`src/rtl/cfg_space_arbiter.sv`:
```
// cfg_space_arbiter: shares one single-beat config-space port between the
// link-training FSM (requester 0) and the sideband handler (requester 1).
// Round-robin grant, one access in flight, fixed read latency, and
// requester-1 writes into the protected range are refused with err.
module cfg_space_arbiter #(
    parameter int                ADDR_W    = 8,
    parameter int                DATA_W    = 32,
    parameter int                RD_LAT    = 2,
    parameter logic [ADDR_W-1:0] PROT_BASE = 8'hC0
) (
    input  logic              local_clk,
    input  logic              rst,
    input  logic              req0_valid,
    input  logic              req0_write,
    input  logic [ADDR_W-1:0] req0_addr,
    input  logic [DATA_W-1:0] req0_wdata,
    output logic              req0_ready,
    output logic              req0_done,
    output logic              req0_err,
    output logic [DATA_W-1:0] req0_rdata,
    input  logic              req1_valid,
    input  logic              req1_write,
    input  logic [ADDR_W-1:0] req1_addr,
    input  logic [DATA_W-1:0] req1_wdata,
    output logic              req1_ready,
    output logic              req1_done,
    output logic              req1_err,
    output logic [DATA_W-1:0] req1_rdata,
    output logic              c_read,
    output logic              c_write,
    output logic [ADDR_W-1:0] c_address,
    output logic [DATA_W-1:0] c_data_in,
    input  logic [DATA_W-1:0] c_data_out,
    output logic              busy
);

    typedef enum logic [1:0] {IDLE, ISSUE, WAIT, DONE} state_t;

    // WAIT lasts RD_LAT cycles: counter runs RD_LAT-1 down to 0.
    localparam logic [3:0] CNT_INIT = 4'(RD_LAT - 1);

    state_t            state;
    logic              owner;
    logic              wr;
    logic              rej;
    logic              last_grant;
    logic [3:0]        cnt;

    logic              sel1;
    logic              take;
    logic              s_write;
    logic              s_rej;
    logic [ADDR_W-1:0] s_addr;
    logic [DATA_W-1:0] s_wdata;

    // Grant: requester 1 wins if alone, or if both pending and 0 went last.
    // Ready is gated by rst so nothing is offered while reset is held.
    always_comb begin
        sel1       = req1_valid && (!req0_valid || !last_grant);
        req0_ready = rst && (state == IDLE) && req0_valid && !sel1;
        req1_ready = rst && (state == IDLE) && sel1;
        take       = req0_ready || req1_ready;
        s_write    = sel1 ? req1_write : req0_write;
        s_addr     = sel1 ? req1_addr  : req0_addr;
        s_wdata    = sel1 ? req1_wdata : req0_wdata;
        s_rej      = sel1 && req1_write && (req1_addr >= PROT_BASE);
    end

    // Main FSM; strobes are loaded at accept so they appear in the ISSUE cycle,
    // done/err are loaded on entry to DONE so they appear in the DONE cycle.
    always_ff @(posedge local_clk) begin
        if (!rst) begin
            state      <= IDLE;
            owner      <= 1'b0;
            wr         <= 1'b0;
            rej        <= 1'b0;
            cnt        <= '0;
            last_grant <= 1'b1;
            c_read     <= 1'b0;
            c_write    <= 1'b0;
            c_address  <= '0;
            c_data_in  <= '0;
            req0_done  <= 1'b0;
            req1_done  <= 1'b0;
            req0_err   <= 1'b0;
            req1_err   <= 1'b0;
            req0_rdata <= '0;
            req1_rdata <= '0;
            busy       <= 1'b0;
        end else begin
            c_read    <= 1'b0;
            c_write   <= 1'b0;
            req0_done <= 1'b0;
            req1_done <= 1'b0;
            req0_err  <= 1'b0;
            req1_err  <= 1'b0;
            case (state)
                IDLE: begin
                    if (take) begin
                        owner      <= sel1;
                        last_grant <= sel1;
                        wr         <= s_write;
                        rej        <= s_rej;
                        c_address  <= s_addr;
                        c_data_in  <= s_wdata;
                        c_read     <= !s_write;
                        c_write    <= s_write && !s_rej;
                        busy       <= 1'b1;
                        state      <= ISSUE;
                    end
                end
                ISSUE: begin
                    if (wr) begin
                        if (owner) begin
                            req1_done <= 1'b1;
                            req1_err  <= rej;
                        end else begin
                            req0_done <= 1'b1;
                            req0_err  <= rej;
                        end
                        state <= DONE;
                    end else begin
                        cnt   <= CNT_INIT;
                        state <= WAIT;
                    end
                end
                WAIT: begin
                    if (cnt == 4'd0) begin
                        if (owner) begin
                            req1_rdata <= c_data_out;
                            req1_done  <= 1'b1;
                        end else begin
                            req0_rdata <= c_data_out;
                            req0_done  <= 1'b1;
                        end
                        state <= DONE;
                    end else begin
                        cnt <= cnt - 4'd1;
                    end
                end
                DONE: begin
                    busy  <= 1'b0;
                    state <= IDLE;
                end
                default: state <= IDLE;
            endcase
        end
    end

endmodule

```
`config.mk`:
```
export PLATFORM = asap7
export DESIGN_NAME = cfg_space_arbiter
export DESIGN_NICKNAME = d
export VERILOG_FILES = /design/src/rtl/cfg_space_arbiter.sv
export SDC_FILE = /design/constraint.sdc
export NUM_CORES = 1
export LEC_CHECK = 0
export CORE_UTILIZATION = 25
export CORNER = TC
export CTS_BUF_LIST = BUFx2_ASAP7_75t_R BUFx4_ASAP7_75t_R BUFx8_ASAP7_75t_R
export CTS_CLUSTER_SIZE = 24
export DETAILED_ROUTE_END_ITERATION = 16
export DONT_BUFFER_PORTS = 1
export SKIP_LAST_GASP = 1
export SLEW_MARGIN = 20
export SYNTH_ARGS = -nofsm -noshare
export SYNTH_HDL_FRONTEND = slang
export SYNTH_SLANG_ARGS = --single-unit
```
`constraint.sdc`:
```
# times in ps, capacitances in fF
create_clock -name local_clk -period 250 [get_ports local_clk]
set_input_delay 12.5 -clock local_clk [delete_from_list [all_inputs] [get_ports local_clk]]
set_output_delay 12.5 -clock local_clk [all_outputs]
set_load 2 [all_outputs]
```
==> results of run 1 <==
[sequential cells by signal, indices dropped and copies added (netlist names)]
name        cells
c_read          1
req0_err        1
c_data_in      32
busy            1
owner           1
req1_err        1
c_write         1
req0_done       1
req1_rdata     32
last_grant      1
rej             1
req0_rdata     32
req1_done       1
wr              1
state           2
c_address       8
cnt             4
[metal layers]
metal | wire (um) | vias to the layer above | track usage [%]
M1 | - | 2775 | -
M2 | 875 | 3727 | 13.9
M3 | 1120 | 814 | 10.1
M4 | 460 | 91 | 5.37
M5 | 86 | 8 | 1.61
M6 | 3 | 8 | 0
M7 | 7 | - | 0
[report_power, final]
part / switching, uW / internal [uW]
clock: 291 / 261
combinational: 214 / 235
sequential: 32.2 / 668
total: 537 / 1160
[per-stage QoR]
stage	std cells	setup slack (ps)	util, %	power (uW)	hold WS, ps
floorplan	637	5.19	-	1020	30.9
global placement	745	1.98	25.5	1040	32.0
detailed placement	745	-2.09	25.5	1040	32.2
CTS	941	1.83	31.1	1640	-46.5
global route	1138	-7.21	35.8	1750	-14.2
finish	1138	0.436	35.8	1700	-8.83
[final timing paths]
path,slack (ps),end,cells after the start
setup / recovery,0.4,req0_rdata[13],5
hold / removal,-9,c_address[1],4
setup reg to reg,0.4,req0_rdata[13],5
hold reg to reg,55,req1_err,2
[timing repair]
| item | 4_1_cts | 5_1_grt |
|---|---|---|
| setup buffers | 5 | 4 |
| pin swaps | 2 | 3 |
| hold buffers | 158 | 190 |
| setup endpoints to repair | 13 | 54 |
| endpoints found under the hold margin | 121 | 110 |
| cloned | 1 | 3 |
[area by class of cell]
class | instances | area, um2
clock inverters | 15 | 2.86
well taps | 132 | 3.85
flip-flops and latches | 121 | 35.3
fillers | 1227 | 205
multi-input cells | 344 | 34.1
clock buffers | 17 | 2.90
repair buffers | 384 | 29.5
inverters | 125 | 5.47
[kinds of logic after synthesis]
logic type,count (synthesis),share of synthesized area [%]
AO/OA/AOI/OAI,206,26.9
buffers and inverters,172,13.4
AND/OR/NAND/NOR,138,15.7
flip-flops,121,44.0
[cell usage in the layout (no fill, tap or decap)]
cell type     count
AND4x1            3
AND2x2           42
NAND3x2           1
BUFx3            21
NAND2x1          68
BUFx12f           1
OR2x2             1
INVx1           125
INVx4             3
OR3x1             7
BUFx8            17
NAND3x1           1
INVx3             1
OR5x2             1
NOR2x1            1
DFFHQNx1        121
INVx6             1
OR4x1             1
BUFx4             2
INVx5             3
OR5x1             1
AOI21x1           3
AND3x2            2
CKINVDCx6p67      1
BUFx6f            7
CKINVDCx5p33      5
OA21x2           88
AND3x1            7
AND4x2            2
AO32x1            1
AO21x1           42
BUFx10            2
BUFx2           348
OA211x2          70
BUFx4f            3
INVx8             1
OAI21x1           2
[worst reg2reg max path: cells and delay by family (launching register included)]
family	cells	stage delay (ps)
AOI/OAI and AO/OA	1	29
buffers and inverters	2	48
DFF	1	57
and+or+nand+nor	2	102
==> summary.md, run 1 <==
| Metric | Value |
|---|---|
| Run status | finished with violations |
| Violations in the final reports | negative hold slack |
| Final Routed Wirelength | 2.56 mm |
| Max-capacitance violation count | 0 |
| Depth of the CTS H-tree | 4 |
| Synthesis-to-finish area growth | 42.3% |
| Leading cell type by number of instances after synthesis | INVx1 |
| Clock edge transition at the registers on the reported setup and hold paths | 20 ps |
| Die height | 19.9 um |
| Async set or reset register ratio after synthesis | 0% |
| Share of post-route cells with drive strength above 1 | 61.9% |
| Yosys top cell by area | DFFHQNx1 |
| Worst R2R Start | cnt[3] |
| Leakage power | 0.108 uW |
| HPWL after detailed placement | 1.36 mm |
| Main area contributors after synthesis | DFFHQNx1, OA21x2, OA211x2, NAND2x1, INVx1 |
| Initial core utilization | 25.2% |
| Net count of the mapped netlist | 755 |
| Clock Sink Count | 121 |
| Commonest cells post-synth | INVx1, DFFHQNx1, OA21x2 |
| Layout Nets | 1111 |
| DP Area | 81.1 um2 |
| Worst-margin pin slew | 150 ps |
| Clock latency on the worst-skew pair | 80 ps |
| Final routed DRC violation total | 0 |
| Top_reg_cell synth | DFFHQNx1 |
| Tmin final | 250 ps |
| Critical path class | reg2reg |
| Critical path data required time | 316 ps |
| Fmax | 4.01 GHz |
| # setup viols final | 0 |
| Crit share post-route | 99.8% |
| Power per cell area | 14900 nW/um2 |
| Top-Level Pins | 231 |
| GRT Total Usage | 6.21% |
| Routed via count | 7423 |
| First-pass iteration count of the detailed router | 4 |
| CTS root buf | BUFx4 |
| Worst hold margin | -8.83 ps |
| Largest fanout on the critical path | 24 |
| Start point of the critical path | cnt[3] |
| Core region area | 319 um2 |
| Number of clock buffers inserted by TritonCTS | 17 |
| RSZ-0062 raised after global routing | yes |
| Antenna diode instance count | 0 |
| Final number of hold-violating endpoints | 30 |
| Clock tree from TritonCTS | built |
| Largest delay share family, worst path | simple AND/OR/NAND/NOR gates |
| Setup TNS | 0 ps |
| Critical path data arrival time | 316 ps |
| Number of standard-cell rows in the floorplan | 66 |
| Die area | 396 um2 |
| Average cell area after synthesis | 0.126 um2 |
| Cells after synthesis | 637 |
| Area share of the largest cell type after synthesis | 44.0% |
| Register area share after synthesis | 44.0% |
| Hold Crit Start | req1_addr[1] |
| Critical path buffer and inverter count | 2 |
| Leftover overflow at the end of global routing | 0 |
| Number of port buffers | 0 |
| Number of DRC markers after the initial detailed-route iteration | 133 |
| Vias per inst | 6.52 |
| Post-route antenna net violation count | 0 |
| Chip width | 19.9 um |
| Cell Area, Synth | 80.1 um2 |
| Via count of the first global-routing pass | 5806 |
| Routed WL per cell | 2.25 um |
| Placer congestion estimate | 0.559 |
| Max stage delay on crit path | 76 ps |
| Flip-flop and latch count after synthesis | 121 |
| Worst VDD drop | 4.25 mV |
| Area of all placed cells without fillers | 114 um2 |
| Yosys cell types | 26 |
| Endpoint class of the critical path | flop |
| Pin count of the biggest net entering global routing | 115 |
| Slowest cell on crit path | OR5x2 |
| Critical Path Start Type | flop |
| Wire length of the first global-routing pass | 3.08 mm |
| Max-slew violation count | 0 |
| Relative max-transition margin | 53.2% |
| Critical-path cell list | INVx1, OR5x2, BUFx12f, NAND2x1, OA211x2 |
| Class of the worst hold path | in2reg |
| Final worst clock skew | 6.01 ps |
| Ys Warns | 1 |
| Clock Tree Buf Depth | 2 |
No activity file was read; power rests on OpenSTA's default activity.
==> inputs of run 2 (changes only) <==
--- a/config.mk
+++ b/config.mk
@@ -11,8 +11,8 @@
 export CTS_CLUSTER_SIZE = 24
 export DETAILED_ROUTE_END_ITERATION = 16
 export DONT_BUFFER_PORTS = 1
+export RECOVER_POWER = 100
 export SKIP_LAST_GASP = 1
-export SLEW_MARGIN = 20
 export SYNTH_ARGS = -nofsm -noshare
 export SYNTH_HDL_FRONTEND = slang
 export SYNTH_SLANG_ARGS = --single-unit
==> run 2 against run 1 <==
  * The run still ends with negative hold slack unresolved
  * Non-clock buffer count is the same
  * Global-route usage stayed put
  * Via count about the same
  * Cell count unchanged
  * First-iteration DRC count is 1.5% lower
  * Clock power is essentially flat
  * Critical endpoint unchanged
  * Largest cell class unchanged
  * Highest routed layer unchanged
==> summary.md, run 2 (same netlist as run 1, synthesis figures left out) <==
| Metric | Value |
|---|---|
| Antenna diode instance count | 0 |
| Slowest cell on crit path | OR5x2 |
| CTS root buf | BUFx4 |
| Crit share post-route | 99.8% |
| Max-capacitance violation count | 0 |
| Register-to-register setup slack | 0.4 ps |
| GRT Total Usage | 6.21% |
| Most common library cell in the layout ignoring fill and taps | BUFx2 |
| Placer congestion estimate | 0.559 |
| Vias per inst | 6.53 |
| # setup viols final | 0 |
| Synthesis-to-finish area growth | 42.1% |
| Final number of hold-violating endpoints | 30 |
| Register-to-Register Path Depth | 5 |
| Top-Level Pins | 231 |
| Share of the core filled with cells in the final layout | 35.8% |
| Critical path data arrival time | 316 ps |
| Core region area | 319 um2 |
| Largest fanout on the critical path | 24 |
| Clock Sink Count | 121 |
| Fmax | 4.01 GHz |
| Leftover overflow at the end of global routing | 0 |
| Worst VDD drop | 4.25 mV |
| Chip width | 19.9 um |
| Worst-margin pin slew | 150 ps |
| Number of port buffers | 0 |
| M2 wire length | 875 um |
| First-pass iteration count of the detailed router | 4 |
| Leakage power | 0.107 uW |
| Power per cell area | 14900 nW/um2 |
| Final routed DRC violation total | 0 |
| Commonest non-fill, non-tap cells in the layout | BUFx2, INVx1, DFFHQNx1, OA21x2, OA211x2 |
| Run status | finished with violations |
| Routed M3 length | 1.12 mm |
| RSZ-0062 raised after global routing | yes |
| Setup ws final | 0.436 ps |
| Number of clock buffers inserted by TritonCTS | 17 |
| Critical path data required time | 316 ps |
| Critical Path Start Type | flop |
| Clock tree from TritonCTS | built |
| Layout Nets | 1111 |
| Max-slew violation count | 0 |
| Routed via count | 7429 |
| Number of DRC markers after the initial detailed-route iteration | 131 |
| Critical-path cell list | INVx1, OR5x2, BUFx12f, NAND2x1, OA211x2 |
| Critical Path Sink | req0_rdata[13] |
| Die height | 19.9 um |
| Pin count of the biggest net entering global routing | 115 |
| Max stage delay on crit path | 76 ps |
| Endpoint class of the critical path | flop |
| Wire length of the first global-routing pass | 3.08 mm |
| Final instance count without filler cells | 1138 |
| Post-place setup slack | -2.09 ps |
| Relative max-transition margin | 53.2% |
| Depth of the CTS H-tree | 4 |
| Post-route antenna net violation count | 0 |
| Number of standard-cell rows in the floorplan | 66 |
| HPWL after detailed placement | 1.36 mm |
| Largest delay share family, worst path | simple AND/OR/NAND/NOR gates |
| Worst hold margin | -8.99 ps |
| Number of cells on the critical path | 5 |
| Via count of the first global-routing pass | 5806 |
| Routed WL per cell | 2.25 um |
| Initial core utilization | 25.2% |
| Final worst clock skew | 6.01 ps |
| Clock edge transition at the registers on the reported setup and hold paths | 20 ps |
| Destination of the worst register-to-register timing path | req0_rdata[13] |
| Final Routed Wirelength | 2.56 mm |
| Worst R2R Start | cnt[3] |
| Clock latency on the worst-skew pair | 80 ps |
| Routed wire length on M4 | 460 um |
| Clock Tree Buf Depth | 2 |
| Critical path buffer and inverter count | 2 |
| Leading registers by flop count | c_data_in x32, req0_rdata x32, req1_rdata x32 |
| Die area | 396 um2 |
| Critical path class | reg2reg |
| Class of the worst hold path | in2reg |
| Cell count after placement | 745 |
| Violations in the final reports | negative hold slack |
| Tmin final | 250 ps |
| Share of post-route cells with drive strength above 1 | 61.9% |
| Start point of the critical path | cnt[3] |
[run 2: timing repair]
item	CTS	global route
setup buffers	5	4
hold buffers	158	190
endpoints found under the hold margin	121	110
gates cloned	1	3
pin swaps	2	3
setup endpoints to repair	13	54
[run 2: metal layers]
metal | up-vias | global-route usage [%] | share of wire (%)
M7 | - | 0 | 0.27
M1 | 2775 | - | -
M4 | 93 | 5.37 | 18
M6 | 8 | 0 | 0.12
M3 | 815 | 10.1 | 44
M5 | 8 | 1.61 | 3.4
M2 | 3730 | 13.9 | 34
[run 2: worst min-delay path: cells and delay by family]
family,cells,cell delay (ps)
AOI/OAI and AO/OA,1,22
buffers and inverters,2,32
and+or+nand+nor,1,18
[run 2: cell type report]
cell class | count | area (um2)
Inverter | 125 | 5.47
Fill cell | 1229 | 205
Clock buffer | 17 | 2.90
Clock inverter | 15 | 2.86
Tap cell | 132 | 3.85
Sequential cell | 121 | 35.3
Multi-Input combinational cell | 344 | 34.1
Timing Repair Buffer | 384 | 29.4
[run 2: worst min-delay path by stage]
stage	start	end	depth (start not counted)
2_1_floorplan	req0_write	c_read	2
3_3_place_gp	c_data_out[7]	req0_rdata[7]	1
3_5_place_dp	c_data_out[29]	req1_rdata[29]	1
4_1_cts	req0_wdata[8]	c_data_in[8]	2
5_1_grt	req1_wdata[20]	c_data_in[20]	4
6_report	req1_addr[1]	c_address[1]	4
[run 2: stage by stage]
step                      TNS [ps]  instance area, um2  total power [uW]
after floorplan                  0                80.1              1020
after global placement           0                81.1              1040
after detailed placement     -21.5                81.1              1040
after CTS                        0                99.1              1640
after global routing          -113                 114              1750
final                            0                 114              1700
[run 2: where the power goes]
group | switching (uW) | total [uW] | internal [uW]
Combinational | 214 | 448 | 234
Sequential | 32.2 | 700 | 668
Clock | 291 | 552 | 261
Total | 537 | 1700 | 1160
==> inputs of run 3 (changes only) <==
--- a/config.mk
+++ b/config.mk
@@ -5,12 +5,13 @@
 export SDC_FILE = /design/constraint.sdc
 export NUM_CORES = 1
 export LEC_CHECK = 0
-export CORE_UTILIZATION = 25
+export CORE_UTILIZATION = 62
 export CORNER = TC
 export CTS_BUF_LIST = BUFx2_ASAP7_75t_R BUFx4_ASAP7_75t_R BUFx8_ASAP7_75t_R
 export CTS_CLUSTER_SIZE = 24
 export DETAILED_ROUTE_END_ITERATION = 16
 export DONT_BUFFER_PORTS = 1
+export PLACE_DENSITY = 0.8
 export RECOVER_POWER = 100
 export SKIP_LAST_GASP = 1
 export SYNTH_ARGS = -nofsm -noshare
==> constraint.sdc (replaced) <==
# times in ps, capacitances in fF
create_clock -name local_clk -period 290 [get_ports local_clk]
set_input_delay 14.5 -clock local_clk [delete_from_list [all_inputs] [get_ports local_clk]]
set_output_delay 14.5 -clock local_clk [all_outputs]
set_load 2 [all_outputs]
==> run 3 against run 2 <==
  * The run ends with negative hold slack, negative setup slack unresolved
  * Die area is 55% lower
  * First-iteration DRC count is 4.6% lower
  * Utilization is 49 points higher
  * Sequential power is 13% lower
  * Sequential share of layout area up 2.2 points
  * Critical endpoint is now c_address[4]
  * Largest power group unchanged
==> summary.md, run 3 (same netlist as run 1, synthesis figures left out) <==
| Metric | Value |
|---|---|
| Worst VDD drop | 5.30 mV |
| Commonest non-fill, non-tap cells in the layout | BUFx2, INVx1, DFFHQNx1, OA21x2, OA211x2 |
| Final number of hold-violating endpoints | 10 |
| Core region area | 126 um2 |
| Final instance count without filler cells | 1038 |
| Leftover overflow at the end of global routing | 0 |
| Chip width | 13.4 um |
| Part of the power in combinational logic | 27.4% |
| Critical-path cell list | BUFx3, AND3x2, OAI21x1, BUFx3, AO21x1, BUFx2, OA21x2, BUFx2 |
| Final Routed Wirelength | 2.35 mm |
| Leakage power | 0.104 uW |
| Pin count of the biggest net entering global routing | 115 |
| Clock edge transition at the registers on the reported setup and hold paths | 15 ps |
| Depth of the CTS H-tree | 4 |
| Vias per inst | 7.04 |
| Final worst clock skew | 3.69 ps |
| Antenna diode instance count | 0 |
| Number of port buffers | 0 |
| HPWL after detailed placement | 1.12 mm |
| Die height | 13.4 um |
| Share of the core filled with cells in the final layout | 84.7% |
| # setup viols final | 7 |
| Clock Tree Buf Depth | 2 |
| Slowest cell on crit path | DFFHQNx1 |
| Most common library cell in the layout ignoring fill and taps | BUFx2 |
| Max-capacitance violation count | 0 |
| Worst-margin pin slew | 130 ps |
| Leading registers by flop count | c_data_in x32, req0_rdata x32, req1_rdata x32 |
| Final routed DRC violation total | 0 |
| Initial core utilization | 63.8% |
| Clock latency on the worst-skew pair | 75 ps |
| Worst hold margin | -33.6 ps |
| Largest delay share family, worst path | buffers and inverters |
| GRT Total Usage | 12.4% |
| Run status | finished with violations |
| Critical path class | reg2reg |
| Die area | 179 um2 |
| Tmin final | 293 ps |
| P_sw | 404 uW |
| Layout Nets | 1063 |
| Synthesis-to-finish area growth | 32.7% |
| CTS root buf | BUFx4 |
| Endpoint class of the critical path | flop |
| Clock tree from TritonCTS | built |
| Critical path buffer and inverter count | 4 |
| Number of standard-cell rows in the floorplan | 41 |
| Max stage delay on crit path | 59 ps |
| Number of clock buffers inserted by TritonCTS | 17 |
| Switching portion of total power | 28.6% |
| Number of DRC markers after the initial detailed-route iteration | 125 |
| Max-slew violation count | 0 |
| Class of the worst hold path | in2reg |
| Cell count after placement | 687 |
| Top-Level Pins | 231 |
| Largest fanout on the critical path | 29 |
| Critical path data arrival time | 365 ps |
| First-pass iteration count of the detailed router | 4 |
| Wire length of the first global-routing pass | 2.84 mm |
| Part of the power in registers | 43.2% |
| Routed WL per cell | 2.26 um |
| Setup ws final | -3.48 ps |
| Fmax | 3.41 GHz |
| Placer congestion estimate | 0.572 |
| Via count of the first global-routing pass | 5871 |
| Routed via count | 7310 |
| Critical Path Start Type | flop |
| Setup TNS | -9.39 ps |
| Int Power | 1010 uW |
| Power per cell area | 13300 nW/um2 |
| Share of post-route cells with drive strength above 1 | 59.7% |
| Post-route antenna net violation count | 0 |
| Clock Sink Count | 121 |
| Crit share post-route | 101% |
| Critical path data required time | 362 ps |
| Violations in the final reports | negative hold slack, negative setup slack |
| Relative max-transition margin | 59.3% |
| Share of total power in the clock network | 29.4% |
## run 3: cell count changes in the layout (fill, tap and decap cells not counted), moves of 2 or more
cell,delta
BUFx8,+2
BUFx4f,-3
BUFx2,-30
BUFx3,-9
INVx2,+7
BUFx10,-2
INVx5,-3
INVx4,-2
CKINVDCx5p33,-5
## run 3: layer usage
layer	vias to the layer above	track usage, %	routed length (um)
M7	-	0	0
M6	0	0	0
M5	2	5.10	153
M4	166	7.21	339
M3	739	24.0	1160
M2	3726	24.9	688
M1	2677	-	-
## run 3: path summary, 6_finish.rpt
check                 start            end  slack [ps]  depth (start not counted)
max                state[0]   c_address[4]          -3                          8
min reg2reg             rej       req1_err          62                          2
max reg2reg        state[0]   c_address[4]          -3                          8
min          req0_wdata[27]  c_data_in[27]         -34                          2
## run 3: metrics by stage
| stage | cell area, um2 | setup WS, ps | total power (uW) |
|---|---|---|---|
| after global routing | 106 | -9.95 | 1440 |
| final | 106 | -3.48 | 1410 |
| after CTS | 93.4 | 5.36 | 1330 |
| after global placement | 78.8 | 31.8 | 879 |
| after detailed placement | 78.8 | 25.5 | 883 |
| after floorplan | 80.1 | 45.2 | 881 |
## run 3: power by group through the flow
stage / registers, uW / clock network [uW] / logic, uW
after floorplan: 617 / 0 / 264
after global placement: 621 / 0 / 258
after detailed placement: 621 / 0 / 261
after CTS: 606 / 415 / 309
after global routing: 610 / 433 / 400
final: 609 / 415 / 387
## run 3: repair_timing
item	4_1_cts	5_1_grt
endpoints found under the hold margin	121	47
setup buffers	0	2
setup endpoints to repair	0	1
hold buffers	145	174
## run 3: final cells by class
type / count / area [um2]
Timing Repair Buffer: 336 / 25.1
Clock inverter: 10 / 0.642
Sequential cell: 121 / 35.3
Clock buffer: 20 / 3.32
Tap cell: 82 / 2.39
Inverter: 125 / 5.47
Fill cell: 409 / 19.2
Multi-Input combinational cell: 344 / 34.1
